==> config.mk <==
export PLATFORM = ihp-sg13g2
export DESIGN_NAME = filter_frame_sequencer
export DESIGN_NICKNAME = d
export VERILOG_FILES = /design/src/rtl/filter_pkg.sv /design/src/rtl/filter_out_fifo.sv /design/src/rtl/filter_frame_sequencer.sv
export SDC_FILE = /design/constraint.sdc
export NUM_CORES = 1
export LEC_CHECK = 0
export BUFFER_PORTS_ARGS = -buffer_cell sg13g2_buf_2
export CAP_MARGIN = 40
export CORE_ASPECT_RATIO = 2
export CORE_MARGIN = 18
export CORE_UTILIZATION = 64
export DETAILED_ROUTE_END_ITERATION = 6
export PLACE_DENSITY_LB_ADDON = 0.3
export SETUP_SLACK_MARGIN = 0.05
export SLEW_MARGIN = 20
export SYNTH_ARGS = -nofsm -noshare
export SYNTH_HDL_FRONTEND = slang
export SYNTH_SLANG_ARGS = --single-unit
==> constraint.sdc <==
create_clock -name clk -period 3.59 [get_ports clk]
set_clock_uncertainty 0.2 [all_clocks]
set_input_delay 0 -clock clk [delete_from_list [all_inputs] [get_ports clk]]
set_output_delay 0 -clock clk [all_outputs]
set_load 0.005 [all_outputs]
==> src/rtl/filter_pkg.sv <==
// Shared definitions for the 3x3 window filter frame path.
//   DEF_IMG_WIDTH / DEF_IMG_HEIGHT : default frame geometry
//   DEF_BORDER_VAL                 : default value written for border pixels
//   seq_state_t                    : frame sequencer state type
package filter_pkg;

    localparam int unsigned DEF_IMG_WIDTH  = 225;
    localparam int unsigned DEF_IMG_HEIGHT = 225;
    localparam logic [7:0]  DEF_BORDER_VAL = 8'h00;

    typedef enum logic [2:0] {
        ST_IDLE,
        ST_STREAM,
        ST_FLUSH,
        ST_DRAIN,
        ST_DONE
    } seq_state_t;

endpackage

==> src/rtl/filter_out_fifo.sv <==
// Synchronous 8-bit output FIFO with an occupancy count.
//   clk, rst_n : clock, asynchronous active-low reset
//   i_push     : write i_wdata (dropped only if full with no pop)
//   i_pop      : remove head (ignored when empty; no fall-through)
//   o_rdata    : head entry
//   o_empty    : FIFO holds no entries
//   o_count    : number of entries held
module filter_out_fifo #(
    parameter int unsigned DEPTH = 8,
    localparam int unsigned CNT_W = $clog2(DEPTH + 1),
    localparam int unsigned PTR_W = (DEPTH > 1) ? $clog2(DEPTH) : 1
) (
    input  logic             clk,
    input  logic             rst_n,
    input  logic             i_push,
    input  logic [7:0]       i_wdata,
    input  logic             i_pop,
    output logic [7:0]       o_rdata,
    output logic             o_empty,
    output logic [CNT_W-1:0] o_count
);

    logic [7:0]       r_mem [DEPTH];
    logic [PTR_W-1:0] r_wr_ptr;
    logic [PTR_W-1:0] r_rd_ptr;
    logic [CNT_W-1:0] r_count;
    logic             w_push;
    logic             w_pop;

    // A pop on empty is ignored, so an empty FIFO never forwards its input.
    // A push on full is accepted only when a pop frees the slot this cycle.
    assign w_pop  = i_pop && (r_count != '0);
    assign w_push = i_push && ((r_count != CNT_W'(DEPTH)) || w_pop);

    always_ff @(posedge clk or negedge rst_n) begin
        if (!rst_n) begin
            r_wr_ptr <= '0;
            r_rd_ptr <= '0;
            r_count  <= '0;
        end else begin
            if (w_push) begin
                r_wr_ptr <= (r_wr_ptr == PTR_W'(DEPTH - 1)) ? '0 : r_wr_ptr + 1'b1;
            end
            if (w_pop) begin
                r_rd_ptr <= (r_rd_ptr == PTR_W'(DEPTH - 1)) ? '0 : r_rd_ptr + 1'b1;
            end
            case ({w_push, w_pop})
                2'b10:   r_count <= r_count + 1'b1;
                2'b01:   r_count <= r_count - 1'b1;
                default: r_count <= r_count;
            endcase
        end
    end

    always_ff @(posedge clk) begin
        if (w_push) begin
            r_mem[r_wr_ptr] <= i_wdata;
        end
    end

    assign o_rdata = r_mem[r_rd_ptr];
    assign o_empty = (r_count == '0);
    assign o_count = r_count;

endmodule

==> src/rtl/filter_frame_sequencer.sv <==
// Sequences one frame from the source buffer through the 3x3 window filter
// into the destination buffer.
//   clk, rst_n          : clock, asynchronous active-low reset
//   start / busy / done : frame control (start pulse, in-progress, end pulse)
//   src_rd_en/src_addr  : source read request (data returns 1 cycle later)
//   src_rdata           : source read data
//   f_de / f_data       : filter input beat
//   f_o_de / f_o_data   : filter output beat
//   dst_wr_en/dst_addr/dst_wdata/dst_ready : destination write handshake
module filter_frame_sequencer
    import filter_pkg::*;
#(
    parameter int unsigned IMG_WIDTH  = DEF_IMG_WIDTH,
    parameter int unsigned IMG_HEIGHT = DEF_IMG_HEIGHT,
    parameter int unsigned FILTER_LAT = 2,
    parameter int unsigned FIFO_DEPTH = 8,
    parameter logic [7:0]  BORDER_VAL = DEF_BORDER_VAL,
    parameter int unsigned ADDR_W     = $clog2(IMG_WIDTH * IMG_HEIGHT)
) (
    input  logic              clk,
    input  logic              rst_n,
    input  logic              start,
    output logic              busy,
    output logic              done,
    output logic              src_rd_en,
    output logic [ADDR_W-1:0] src_addr,
    input  logic [7:0]        src_rdata,
    output logic              f_de,
    output logic [7:0]        f_data,
    input  logic              f_o_de,
    input  logic [7:0]        f_o_data,
    output logic              dst_wr_en,
    output logic [ADDR_W-1:0] dst_addr,
    output logic [7:0]        dst_wdata,
    input  logic              dst_ready
);

    // The FIFO must cover the filter pipeline plus the read stage and one
    // beat of slack, otherwise issue would stall on every beat.
    localparam int unsigned DEPTH  = (FIFO_DEPTH < FILTER_LAT + 2) ? FILTER_LAT + 2 : FIFO_DEPTH;
    localparam int unsigned NPIX   = IMG_WIDTH * IMG_HEIGHT;
    localparam int unsigned NPAD   = 2 * IMG_WIDTH;
    localparam int unsigned NOUT   = NPIX + NPAD;
    localparam int unsigned K_W    = $clog2(NOUT + 1);
    localparam int unsigned PAD_W  = $clog2(NPAD + 1);
    localparam int unsigned COL_W  = $clog2(IMG_WIDTH);
    localparam int unsigned ROW_W  = $clog2(IMG_HEIGHT);
    localparam int unsigned FCNT_W = $clog2(DEPTH + 1);
    localparam int unsigned OCC_W  = $clog2(2 * DEPTH + 1);

    localparam logic [ADDR_W-1:0] LAST_ADDR = ADDR_W'(NPIX - 1);
    localparam logic [PAD_W-1:0]  PAD_LAST  = PAD_W'(NPAD - 1);
    localparam logic [K_W-1:0]    K_FIRST   = K_W'(IMG_WIDTH + 1);
    localparam logic [K_W-1:0]    K_END     = K_W'(IMG_WIDTH + 1 + NPIX);
    localparam logic [COL_W-1:0]  COL_LAST  = COL_W'(IMG_WIDTH - 1);
    localparam logic [ROW_W-1:0]  ROW_LAST  = ROW_W'(IMG_HEIGHT - 1);

    seq_state_t        r_state;
    seq_state_t        w_state_nxt;
    logic [ADDR_W-1:0] r_src_addr;
    logic [ADDR_W-1:0] r_dst_addr;
    logic [PAD_W-1:0]  r_pad_cnt;
    logic [K_W-1:0]    r_out_k;
    logic [COL_W-1:0]  r_col;
    logic [ROW_W-1:0]  r_row;
    logic [OCC_W-1:0]  r_inflight;
    logic              r_beat_vld;
    logic              r_beat_pad;

    logic              w_issue;
    logic              w_room;
    logic              w_start_acc;
    logic              w_in_frame;
    logic              w_ret;
    logic              w_keep;
    logic              w_border;
    logic              w_push;
    logic              w_pop;
    logic              w_fifo_empty;
    logic [FCNT_W-1:0] w_fifo_cnt;
    logic [7:0]        w_fifo_rdata;
    logic [7:0]        w_push_data;

    assign w_in_frame  = (r_state == ST_STREAM) || (r_state == ST_FLUSH) || (r_state == ST_DRAIN);
    assign w_start_acc = (r_state == ST_IDLE) && start;
    assign w_room      = (r_inflight + OCC_W'(w_fifo_cnt)) < OCC_W'(DEPTH);

    // Returns are only meaningful for beats this frame issued.
    assign w_ret    = f_o_de && w_in_frame && (r_inflight != '0);
    assign w_keep   = w_ret && (r_out_k >= K_FIRST) && (r_out_k < K_END);
    assign w_border = (r_row == '0) || (r_row == ROW_LAST) || (r_col == '0) || (r_col == COL_LAST);
    assign w_push      = w_keep;
    assign w_push_data = w_border ? BORDER_VAL : f_o_data;
    assign w_pop       = !w_fifo_empty && dst_ready;

    always_ff @(posedge clk or negedge rst_n) begin
        if (!rst_n) begin
            r_state <= ST_IDLE;
        end else begin
            r_state <= w_state_nxt;
        end
    end

    // DRAIN also waits for the trailing pad outputs to retire, so the next
    // frame's output beat index starts from a clean pipeline.
    always_comb begin
        w_state_nxt = r_state;
        w_issue     = 1'b0;
        unique case (r_state)
            ST_IDLE: begin
                if (start) w_state_nxt = ST_STREAM;
            end
            ST_STREAM: begin
                w_issue = w_room;
                if (w_issue && (r_src_addr == LAST_ADDR)) w_state_nxt = ST_FLUSH;
            end
            ST_FLUSH: begin
                w_issue = w_room;
                if (w_issue && (r_pad_cnt == PAD_LAST)) w_state_nxt = ST_DRAIN;
            end
            ST_DRAIN: begin
                if ((r_inflight == '0) && w_fifo_empty) w_state_nxt = ST_DONE;
            end
            ST_DONE: begin
                w_state_nxt = ST_IDLE;
            end
            default: begin
                w_state_nxt = ST_IDLE;
            end
        endcase
    end

    always_ff @(posedge clk or negedge rst_n) begin
        if (!rst_n) begin
            r_src_addr <= '0;
            r_dst_addr <= '0;
            r_pad_cnt  <= '0;
            r_out_k    <= '0;
            r_col      <= '0;
            r_row      <= '0;
            r_inflight <= '0;
            r_beat_vld <= 1'b0;
            r_beat_pad <= 1'b0;
        end else begin
            r_beat_vld <= w_issue;
            r_beat_pad <= w_issue && (r_state == ST_FLUSH);
            if (w_start_acc) begin
                r_src_addr <= '0;
                r_dst_addr <= '0;
                r_pad_cnt  <= '0;
                r_out_k    <= '0;
                r_col      <= '0;
                r_row      <= '0;
                r_inflight <= '0;
            end else begin
                if (w_issue && (r_state == ST_STREAM)) begin
                    r_src_addr <= (r_src_addr == LAST_ADDR) ? '0 : r_src_addr + 1'b1;
                end
                if (w_issue && (r_state == ST_FLUSH)) begin
                    r_pad_cnt <= (r_pad_cnt == PAD_LAST) ? '0 : r_pad_cnt + 1'b1;
                end
                case ({w_issue, w_ret})
                    2'b10:   r_inflight <= r_inflight + 1'b1;
                    2'b01:   r_inflight <= r_inflight - 1'b1;
                    default: r_inflight <= r_inflight;
                endcase
                if (w_ret) begin
                    r_out_k <= r_out_k + 1'b1;
                end
                if (w_keep) begin
                    if (r_col == COL_LAST) begin
                        r_col <= '0;
                        r_row <= (r_row == ROW_LAST) ? '0 : r_row + 1'b1;
                    end else begin
                        r_col <= r_col + 1'b1;
                    end
                end
                if (w_pop) begin
                    r_dst_addr <= (r_dst_addr == LAST_ADDR) ? '0 : r_dst_addr + 1'b1;
                end
            end
        end
    end

    filter_out_fifo #(
        .DEPTH (DEPTH)
    ) u_fifo (
        .clk     (clk),
        .rst_n   (rst_n),
        .i_push  (w_push),
        .i_wdata (w_push_data),
        .i_pop   (w_pop),
        .o_rdata (w_fifo_rdata),
        .o_empty (w_fifo_empty),
        .o_count (w_fifo_cnt)
    );

    assign busy      = w_in_frame;
    assign done      = (r_state == ST_DONE);
    assign src_rd_en = w_issue && (r_state == ST_STREAM);
    assign src_addr  = r_src_addr;
    assign f_de      = r_beat_vld;
    assign f_data    = (r_beat_vld && !r_beat_pad) ? src_rdata : 8'h00;
    assign dst_wr_en = !w_fifo_empty;
    assign dst_addr  = r_dst_addr;
    assign dst_wdata = w_fifo_empty ? 8'h00 : w_fifo_rdata;

endmodule
==> flow_summary.toml, run 1 <==
[hold_path]
worstHoldStart = "src_rdata[6]"
holdPathStages = 3
hold_end = "f_data[6]"
min_path_type = "in2out"

[pwr]
peakVddDrop_mv = 8.215
power.density_mw_per_mm2 = 328.6
p_leak_uw = 0.4691
power_frac_clock = 0.324
sw_frac_of_total = 0.2287
netSwitchingPower_uw = 1349
seqPwrFrac = 0.476
p_int_uw = 4551
comb_power_share = 0.200

[sta]
rsz0062_at_grt = "false"
final.setup.tns_ns = 0
fin_hold_ws_ns = 0.001085
drv_slew = 0
slew_headroom = 0.8104
finalCritPeriodShare = 0.6487
fmax_ghz = 0.4294
hold_viol = 0
fanout_violations = 1
finalCriticalPeriod_ns = 2.329
setup_viol = 0
tightest_slew_ns = 0.4753

[logic_synthesis]
synth_seq_cells = 157
synth_top_area_cell = "dfrbpq_1"
yosys.area.top_type_share = 0.5000
synth_warnings = 1
synthCells = 841
syn_avg_cell_area_um2 = 18.29
synth_area_mm2 = 0.01538
netlist_top_cells_area = "dfrbpq_1 (50%), mux2_1 (8.1%), mux4_1 (4.0%)"
synth_seq_area_share = 0.5000
synthDistinctLibCells = 37

[detailed_routing]
totalWireLength_um = 27880
postRouteAntennaNets = 0
wl_metal3_um = 9494
routed.top_layer = "Metal4"
drt_iter0_drc = 503
wl_per_cell_um = 27.33
dr.pass1.iters = 4
vias = 6540
via_per_inst = 6.412
wl_metal4_um = 1498
remaining_drc_errors = 0
wirelength_metal2_um = 16880

[critical_path]
cpPeakStageDelay_ns = 0.45
worst_ep_required_time_ns = 3.63
crit_type = "reg2reg"
rr_startpoint = "r_out_k[1]"
critPathLaunch = "r_out_k[1]"
r2r_slack_ns = 1.26
critPathSlowestCell = "dlygate4sd3_1"
reg2reg_depth = 8
crit_arrival_ns = 2.37
path_cells = "nand2_1, a21oi_1, o21ai_1, a221oi_1, nor4_2, dlygate4sd3_1, a221oi_1, dlygate4sd3_1"
start_kind = "flip-flop"
cp-end-kind = "flip-flop"
r2r-end = "u_fifo.o_count[3]"
cp_max_fo = 5

[placement]
numPortBuffers = 73
dp_hpwl_um = 20160
place_area_mm2 = 0.01609
place_congestion = 0.5347

[die]
initial_core_util = 0.6552
io_pins = 74
rows = 57
fp.dieH_um = 255.3
die_w_um = 145.6
tap_cells = 0
die_area_mm2 = 0.03717
coreArea_mm2 = 0.02348

[job]
cap_violations = 0

[cts]
cts_tree = "built"
htree_levels = 5
clk_latency_ns = 0.37
cts_buffer_depth = 3
clkTransAtPathRegs_ns = 0.03
root_buffer = "buf_8"
clock_sinks = 157
ctsResizeCount = 0
cts_buffers = 49

[grt]
grt_pass1_vias = 6246
track_usage = 0.1044
grt_max_degree = 17
grt_pass1_wl_um = 44300
overflow = 0
antenna_found_initial = 0

[cells_and_area]
diodes = 0
area_delta_synth_final_pct = 16.73
post-route-util = 0.7648
multi_input_area_mm2 = 0.006731
post-route-cell-area_mm2 = 0.01796
drive_gt1_frac = 0.1333
regArea_mm2 = 0.007691
fin_nets = 1040
fillers = 942

[status]
violations = "fanout limit"
status = "complete, but fails checks"
-- power groups by stage --
stage / clock, uW / combinational [uW] / sequential (uW)
final: 1910 / 1180 / 2810
after global routing: 2000 / 1290 / 2830
after CTS: 1920 / 1180 / 2810
after detailed placement: 0 / 1150 / 2820
after global placement: 0 / 1140 / 2820
after floorplan: 0 / 988 / 2730
-- state kept, by name (all words and copies together), names as in the netlist, 4 cells and up --
signal	flops
r_inflight	5
r_row	8
src_addr	16
u_fifo.o_count	4
r_out_k	16
dst_addr	16
u_fifo.r_mem	64
r_col	8
r_pad_cnt	9
-- critical path: cells and delay by family, from the launching register on --
kind	cells	cell delay, ns
AO/OA/AOI/OAI	4	0.72
buffers and inverters	2	0.86
flip-flops	1	0.21
AND/OR/NAND/NOR	2	0.22
-- stage by stage --
| stage | worst slack [ns] | cells | power (uW) |
|---|---|---|---|
| global route | 1.109 | 1020 | 6117 |
| CTS | 1.359 | 1020 | 5902 |
| detailed placement | 1.416 | 947 | 3975 |
| floorplan | 1.848 | 904 | 3717 |
| global placement | 1.475 | 947 | 3953 |
| finish | 1.261 | 1020 | 5901 |
-- Yosys cell counts, drive strengths merged --
cell	instances
nand3b	14
nand2	45
and3	9
nand2b	20
xor2	19
mux2	69
a21o	11
nor3	31
a21oi	32
o21ai	36
nor2	83
nand3	29
dfrbpq	157
and2	30
a22oi	9
inv	42
nand4	20
or2	9
xnor2	42
or3	5
or4	3
nor2b	6
and4	8
a221oi	3
tiehi	1
nor4	19
buf	73
mux4	16
-- area by class of cell --
cell class / instances / area share
Clock buffer: 49 / 0.08377
Clock inverter: 3 / 0.0009095
Inverter: 42 / 0.01283
Multi-Input combinational cell: 568 / 0.3749
Sequential cell: 157 / 0.4284
Tie cell: 64 / 0.02587
Timing Repair Buffer: 137 / 0.07336
-- per-layer routing --
layer / GRT usage / vias to the layer above
Metal4: 0.004824 / 0
Metal5: 0 / -
Metal1: - / 3322
Metal2: 0.3197 / 2996
Metal3: 0.1193 / 222
-- cell families (layout without fill, tap and decap cells) --
family	count (synthesis)	in the layout	share of synthesized area
AOI/OAI and AO/OA	91	91	0.05872
other	1	64	0.0004718
xor gates and xnor gates	61	61	0.05756
DFF	157	157	0.5000
muxes	85	85	0.1210
and+or+nand+nor	331	331	0.2003
buffers and inverters	115	231	0.06193
-- layout by cell type, fill, tap and decap left out, types with 2 or more instances in the layout --
| cell type | count |
|---|---|
| dfrbpq_1 | 157 |
| nor2_1 | 81 |
| buf_2 | 73 |
| mux2_1 | 69 |
| tiehi | 64 |
| nand2_1 | 45 |
| inv_1 | 44 |
| buf_1 | 43 |
| xnor2_1 | 42 |
| o21ai_1 | 36 |
| buf_8 | 33 |
| a21oi_1 | 31 |
| and2_1 | 30 |
| nand3_1 | 29 |
| nor3_1 | 28 |
| dlygate4sd3_1 | 21 |
| nand4_1 | 20 |
| nand2b_1 | 19 |
| xor2_1 | 19 |
| mux4_1 | 16 |
| buf_16 | 16 |
| nor4_1 | 15 |
| nand3b_1 | 14 |
| a21o_1 | 11 |
| or2_1 | 9 |
| a22oi_1 | 9 |
| and4_1 | 8 |
| and3_1 | 7 |
| nor2b_1 | 6 |
| or3_1 | 5 |
| nor4_2 | 4 |
| a221oi_1 | 3 |
| nor3_2 | 3 |
| or4_1 | 3 |
| nor2_2 | 2 |
| and3_2 | 2 |
-- worst max-delay path by stage --
stage / end / slack (ns) / cells after the start
3_5_place_dp: u_fifo.r_mem[3][0] / 1.42 / 8
3_3_place_gp: u_fifo.r_mem[3][2] / 1.47 / 8
6_report: u_fifo.o_count[3] / 1.26 / 8
4_1_cts: u_fifo.o_count[3] / 1.36 / 8
5_1_grt: u_fifo.o_count[3] / 1.11 / 8
2_1_floorplan: u_fifo.r_mem[3][0] / 1.85 / 11
-- timing repair --
action | in CTS | in global routing
hold buffers | 21 | 0
hold endpoints to repair | 133 | 0
setup buffers | 0 | 0
Power figures use the tool's default switching activity.
==> run 2: changes to the inputs <==
Settings changed: CORE_UTILIZATION 64 to 60.
Clock period 3.59 ns to 2.16 ns, I/O delays scaled along.
==> run 2 against run 1 <==
Net effect: the flow still finishes with violations (fanout limit); critical path depth decreased by 1; sequential power grew 67%; cell count grew 1.3%; critical endpoint is now src_rd_en.
==> flow_summary.toml, run 2 (synthesis gave the netlist of run 1 again) <==
[detailed_routing]
wl_per_cell_um = 26.30
postRouteAntennaNets = 0
via_per_inst = 6.276
vias = 6483
dr.pass1.iters = 5
totalWireLength_um = 27160
drt_iter0_drc = 454
remaining_drc_errors = 0

[sta]
fin_ws_ns = 0.1908
tightest_slew_ns = 0.4347
rsz0062_at_grt = "false"
fmax_ghz = 0.5078
slew_headroom = 0.8266
finalCritPeriodShare = 0.9117
hold_viol = 0
drv_slew = 0
final.setup.tns_ns = 0
fanout_violations = 1
finalCriticalPeriod_ns = 1.969
setup_viol = 0

[cells_and_area]
largest_reg_flops = 64
top_register = "u_fifo.r_mem"
drive_gt1_frac = 0.1442
diodes = 0
fin_nets = 1053
fillers = 1092
post-route-util = 0.7186
final_cell_mix = "dfrbpq_1 (157), nor2_1 (81), buf_2 (80)"
area_delta_synth_final_pct = 17.53
final_common_cell = "dfrbpq_1"

[cts]
root_buffer = "buf_8"
clkTransAtPathRegs_ns = 0.02
cts_buffer_depth = 3
htree_levels = 5
cts_tree = "built"
clk_latency_ns = 0.38
cts_buffers = 49
clock_sinks = 157

[pwr]
peakVddDrop_mv = 8.038
p_leak_uw = 0.5648
power.density_mw_per_mm2 = 542.2
power_uw = 9803

[hold_path]
min_path_type = "in2reg"

[die]
coreArea_mm2 = 0.02516
rows = 59
initial_core_util = 0.6115
fp.dieH_um = 262.4
tap_cells = 0
io_pins = 74
die_area_mm2 = 0.03916
die_w_um = 149.2

[status]
status = "complete, but fails checks"
violations = "fanout limit"

[grt]
grt_pass1_vias = 6321
grt_max_degree = 17
overflow = 0
grt_pass1_wl_um = 43040
antenna_found_initial = 0
track_usage = 0.09601

[placement]
place_congestion = 0.4908
numPortBuffers = 73
dp_hpwl_um = 19980
pre_cts_slack_ns = 0.06268

[critical_path]
crit_arrival_ns = 1.77
cp_max_fo = 8
critPathSlowestCell = "o21ai_1"
start_kind = "flip-flop"
crit_type = "reg2out"
cp-end-kind = "output port"
cp_common_cell = "buf_2"
cpPeakStageDelay_ns = 0.37
path_cells = "or2_1, a21oi_1, a22oi_1, o21ai_1, buf_2, inv_1, buf_2"
worst_ep_required_time_ns = 1.96

[job]
cap_violations = 0
-- run 2: changes by cell type in the layout (fill, tap and decap cells not counted), sizes merged --
cell         before  now
buf             165  179
dlygate4sd3      21   20
-- run 2: critical path: cells and delay by family, from the launching register on --
family | cells | cell delay (ns)
AO/OA/AOI/OAI | 3 | 0.64
buffers and inverters | 3 | 0.35
flip-flops | 1 | 0.24
AND/OR/NAND/NOR | 1 | 0.18
-- run 2: layer usage --
| layer | vias to the layer above | global-route usage | wire length (um) | share of wire |
|---|---|---|---|---|
| Metal1 | 3362 | - | - | - |
| Metal5 | - | 0 | 37 | 0.0014 |
| Metal4 | 2 | 0.004236 | 1110 | 0.041 |
| Metal2 | 2973 | 0.2799 | 16530 | 0.61 |
| Metal3 | 146 | 0.1170 | 9487 | 0.35 |
-- run 2: through the flow --
stage               instance area [um^2]  hold WS [ns]  cells
finish                             18080        0.1009   1033
global route                       18080        0.1225   1033
CTS                                18040       0.08570   1030
detailed placement                 16180      -0.01210    958
global placement                   16180      -0.01216    958
floorplan                          15840       -0.1417    904
-- run 2: worst paths after layout --
path	from	to	slack, ns	cells past startpoint
worst max-delay path	u_fifo.o_count[2]	src_rd_en	0.19	7
worst min-delay path	dst_ready	u_fifo.o_count[1]	0.10	5
worst max register to register	r_state[1]	u_fifo.r_mem[2][5]	0.22	9
worst min register to register	u_fifo.r_mem[5][2]	u_fifo.r_mem[5][2]	0.11	1
max in group asynchronous	rst_n	u_fifo.o_count[3]	1.10	5
min in group asynchronous	rst_n	r_col[5]	0.18	3
-- run 2: where the power goes --
| part | switching, uW | total, uW | internal [uW] |
|---|---|---|---|
| sequential | 278 | 4680 | 4400 |
| combinational | 969 | 1950 | 982 |
| clock | 977 | 3180 | 2200 |
| total | 2220 | 9800 | 7580 |
-- run 2: cell type report --
cell class              instances  area (um^2)  share of cell area
flip-flops and latches        157         7691              0.4254
multi-input cells             568         6740              0.3728
clock inverters                 3        16.33           0.0009033
tie cells                      64        464.5             0.02569
inverters                      42        230.4             0.01275
repair buffers                150         1432             0.07918
clock buffers                  49         1504             0.08320
-- run 2: timing repair --
action / 4_1_cts / 5_1_grt
setup endpoints to repair: 24 / 64
gates resized for setup: 4 / 1
gates cloned: 0 / 0
endpoints found under the hold margin: 150 / 0
hold buffers: 20 / 0
pin swaps: 0 / 1
setup buffers: 0 / 3
==> run 3: changes to the inputs <==
Settings changed: CORE_UTILIZATION 60 to 54.
Clock period 2.16 ns to 1.8 ns, I/O delays scaled along.
==> run 3 against run 2 <==
Net effect: the run still ends with fanout limit unresolved; non-clock buffer count up 74; count of clock-buffer cells in the layout unchanged; combinational power grew 39%; core utilization shrank 4.3 points; sequential share of layout area shrank 1.6 points; critical path type is now reg2reg; largest cell class unchanged; highest routed layer is now Metal4.
==> flow_summary.toml, run 3 (synthesis gave the netlist of run 1 again) <==
[status]
status = "complete, but fails checks"
violations = "fanout limit"

[critical_path]
worst_ep_required_time_ns = 1.84
cp_max_fo = 4
reg2reg_depth = 9
cp-end-kind = "flip-flop"
start_kind = "flip-flop"
crit_arrival_ns = 1.76
r2r_slack_ns = 0.08
crit_type = "reg2reg"

[cells_and_area]
drive_gt1_frac = 0.1599
top_register = "u_fifo.r_mem"
fin_nets = 1127
area_delta_synth_final_pct = 22.48
post-route-util = 0.6753
largest_reg_flops = 64
post-route-cell-area_mm2 = 0.01884
diodes = 0
final_common_cell = "dfrbpq_1"
final_cell_mix = "dfrbpq_1 (148), buf_1 (105), buf_2 (85)"
finalNonFillerCells = 1107

[cts]
htree_levels = 5
cts_tree = "built"
clkTransAtPathRegs_ns = 0.03
clock_sinks = 157
clk_latency_ns = 0.37
cts_buffers = 49
root_buffer = "buf_8"
cts_buffer_depth = 3

[detailed_routing]
wl_metal4_um = 1057
via_per_inst = 6.102
wirelength_metal2_um = 17240
dr.pass1.iters = 5
remaining_drc_errors = 0
postRouteAntennaNets = 0
wl_metal3_um = 9928
wl_per_cell_um = 25.50
totalWireLength_um = 28230
vias = 6755
drt_iter0_drc = 330

[sta]
final.setup.tns_ns = 0
rsz0062_at_grt = "true"
finalCritPeriodShare = 0.9560
finalCriticalPeriod_ns = 1.721
drv_slew = 0
slew_headroom = 0.8391
hold_viol = 0
fanout_violations = 1
fmax_ghz = 0.5811
tightest_slew_ns = 0.4035
setup_viol = 0

[grt]
overflow = 0
grt_max_degree = 17
grt_pass1_vias = 6599
track_usage = 0.08848
antenna_found_initial = 0
grt_pass1_wl_um = 44110

[hold_path]
min_path_type = "in2async"

[placement]
place_area_mm2 = 0.01662
dp_hpwl_um = 20530
dp_cells = 1002
numPortBuffers = 73
place_congestion = 0.4950

[die]
io_pins = 74
coreArea_mm2 = 0.02790
tap_cells = 0
initial_core_util = 0.5514
die_w_um = 155.3
rows = 62
fp.dieH_um = 274.7
die_area_mm2 = 0.04267

[pwr]
peakVddDrop_mv = 40.93
p_leak_uw = 0.6961
power.density_mw_per_mm2 = 641.3

[job]
cap_violations = 0
-- run 3: cell types whose count changed in the layout (fill, tap and decap cells not counted), moves of 5 or more --
cell      previous run  this run
dfrbpq_1           157       148
dfrbpq_2             0         9
buf_1               49       105
and4_1               3         8
and4_2               5         0
buf_8               34        41
buf_2               80        85
buf_4                0         6
-- run 3: final timing paths --
check,from,endpoint
setup / recovery,r_out_k[4],u_fifo.r_mem[2][0]
hold / removal,rst_n,r_col[1]
min in group clk,u_fifo.r_rd_ptr[2],u_fifo.r_rd_ptr[2]
hold reg to reg,u_fifo.r_rd_ptr[2],u_fifo.r_rd_ptr[2]
max in group asynchronous,rst_n,r_out_k[8]
setup reg to reg,r_out_k[4],u_fifo.r_mem[2][0]
-- run 3: metal layers --
metal,share of wire,vias up,GRT usage
Metal5,0,-,0
Metal3,0.35,189,0.1107
Metal2,0.61,3056,0.2572
Metal1,-,3510,-
Metal4,0.037,0,0.001351
-- run 3: where the power goes --
group,switching [uW],internal [uW]
sequential,279,5290
combinational,1320,1400
clock,1160,2640
-- run 3: through the flow --
stage          hold slack, ns  power (uW)  worst slack, ns
4_1_cts               0.01603       11910          0.05688
3_3_place_gp         -0.01249        8026          0.03349
2_1_floorplan         -0.1417        7413          0.05833
5_1_grt               0.01637       12580         -0.04953
6_report              0.01720       12080          0.07925
3_5_place_dp         -0.01053        8056         -0.02398
-- run 3: what timing repair did --
| action | 4_1_cts | 5_1_grt |
|---|---|---|
| pin swaps | 4 | 25 |
| gates cloned | 0 | 0 |
| hold endpoints to repair | 127 | 0 |
| endpoints found under the setup margin | 58 | 113 |
| hold buffers | 20 | 0 |
| gates resized for setup | 3 | 26 |
| setup buffers | 2 | 31 |
-- run 3: final cells by class --
cell class                 count  area [um^2]
timing repair buffer         224         2136
multi-input combinational    568         6782
fill                        1299         9057
tie                           64        464.5
clock inverter                 3        16.33
inverter                      42        230.4
clock buffer                  49         1504
sequential                   157         7708
-- run 3: worst max-delay path, stage by stage, from the launching register on --
cell	delay (ns)
dfrbpq_2	0.19
nor3_2	0.11
a21oi_2	0.08
o21ai_1	0.10
a221oi_1	0.13
nor3_2	0.18
buf_1	0.13
and4_1	0.17
buf_2	0.13
mux2_1	0.18
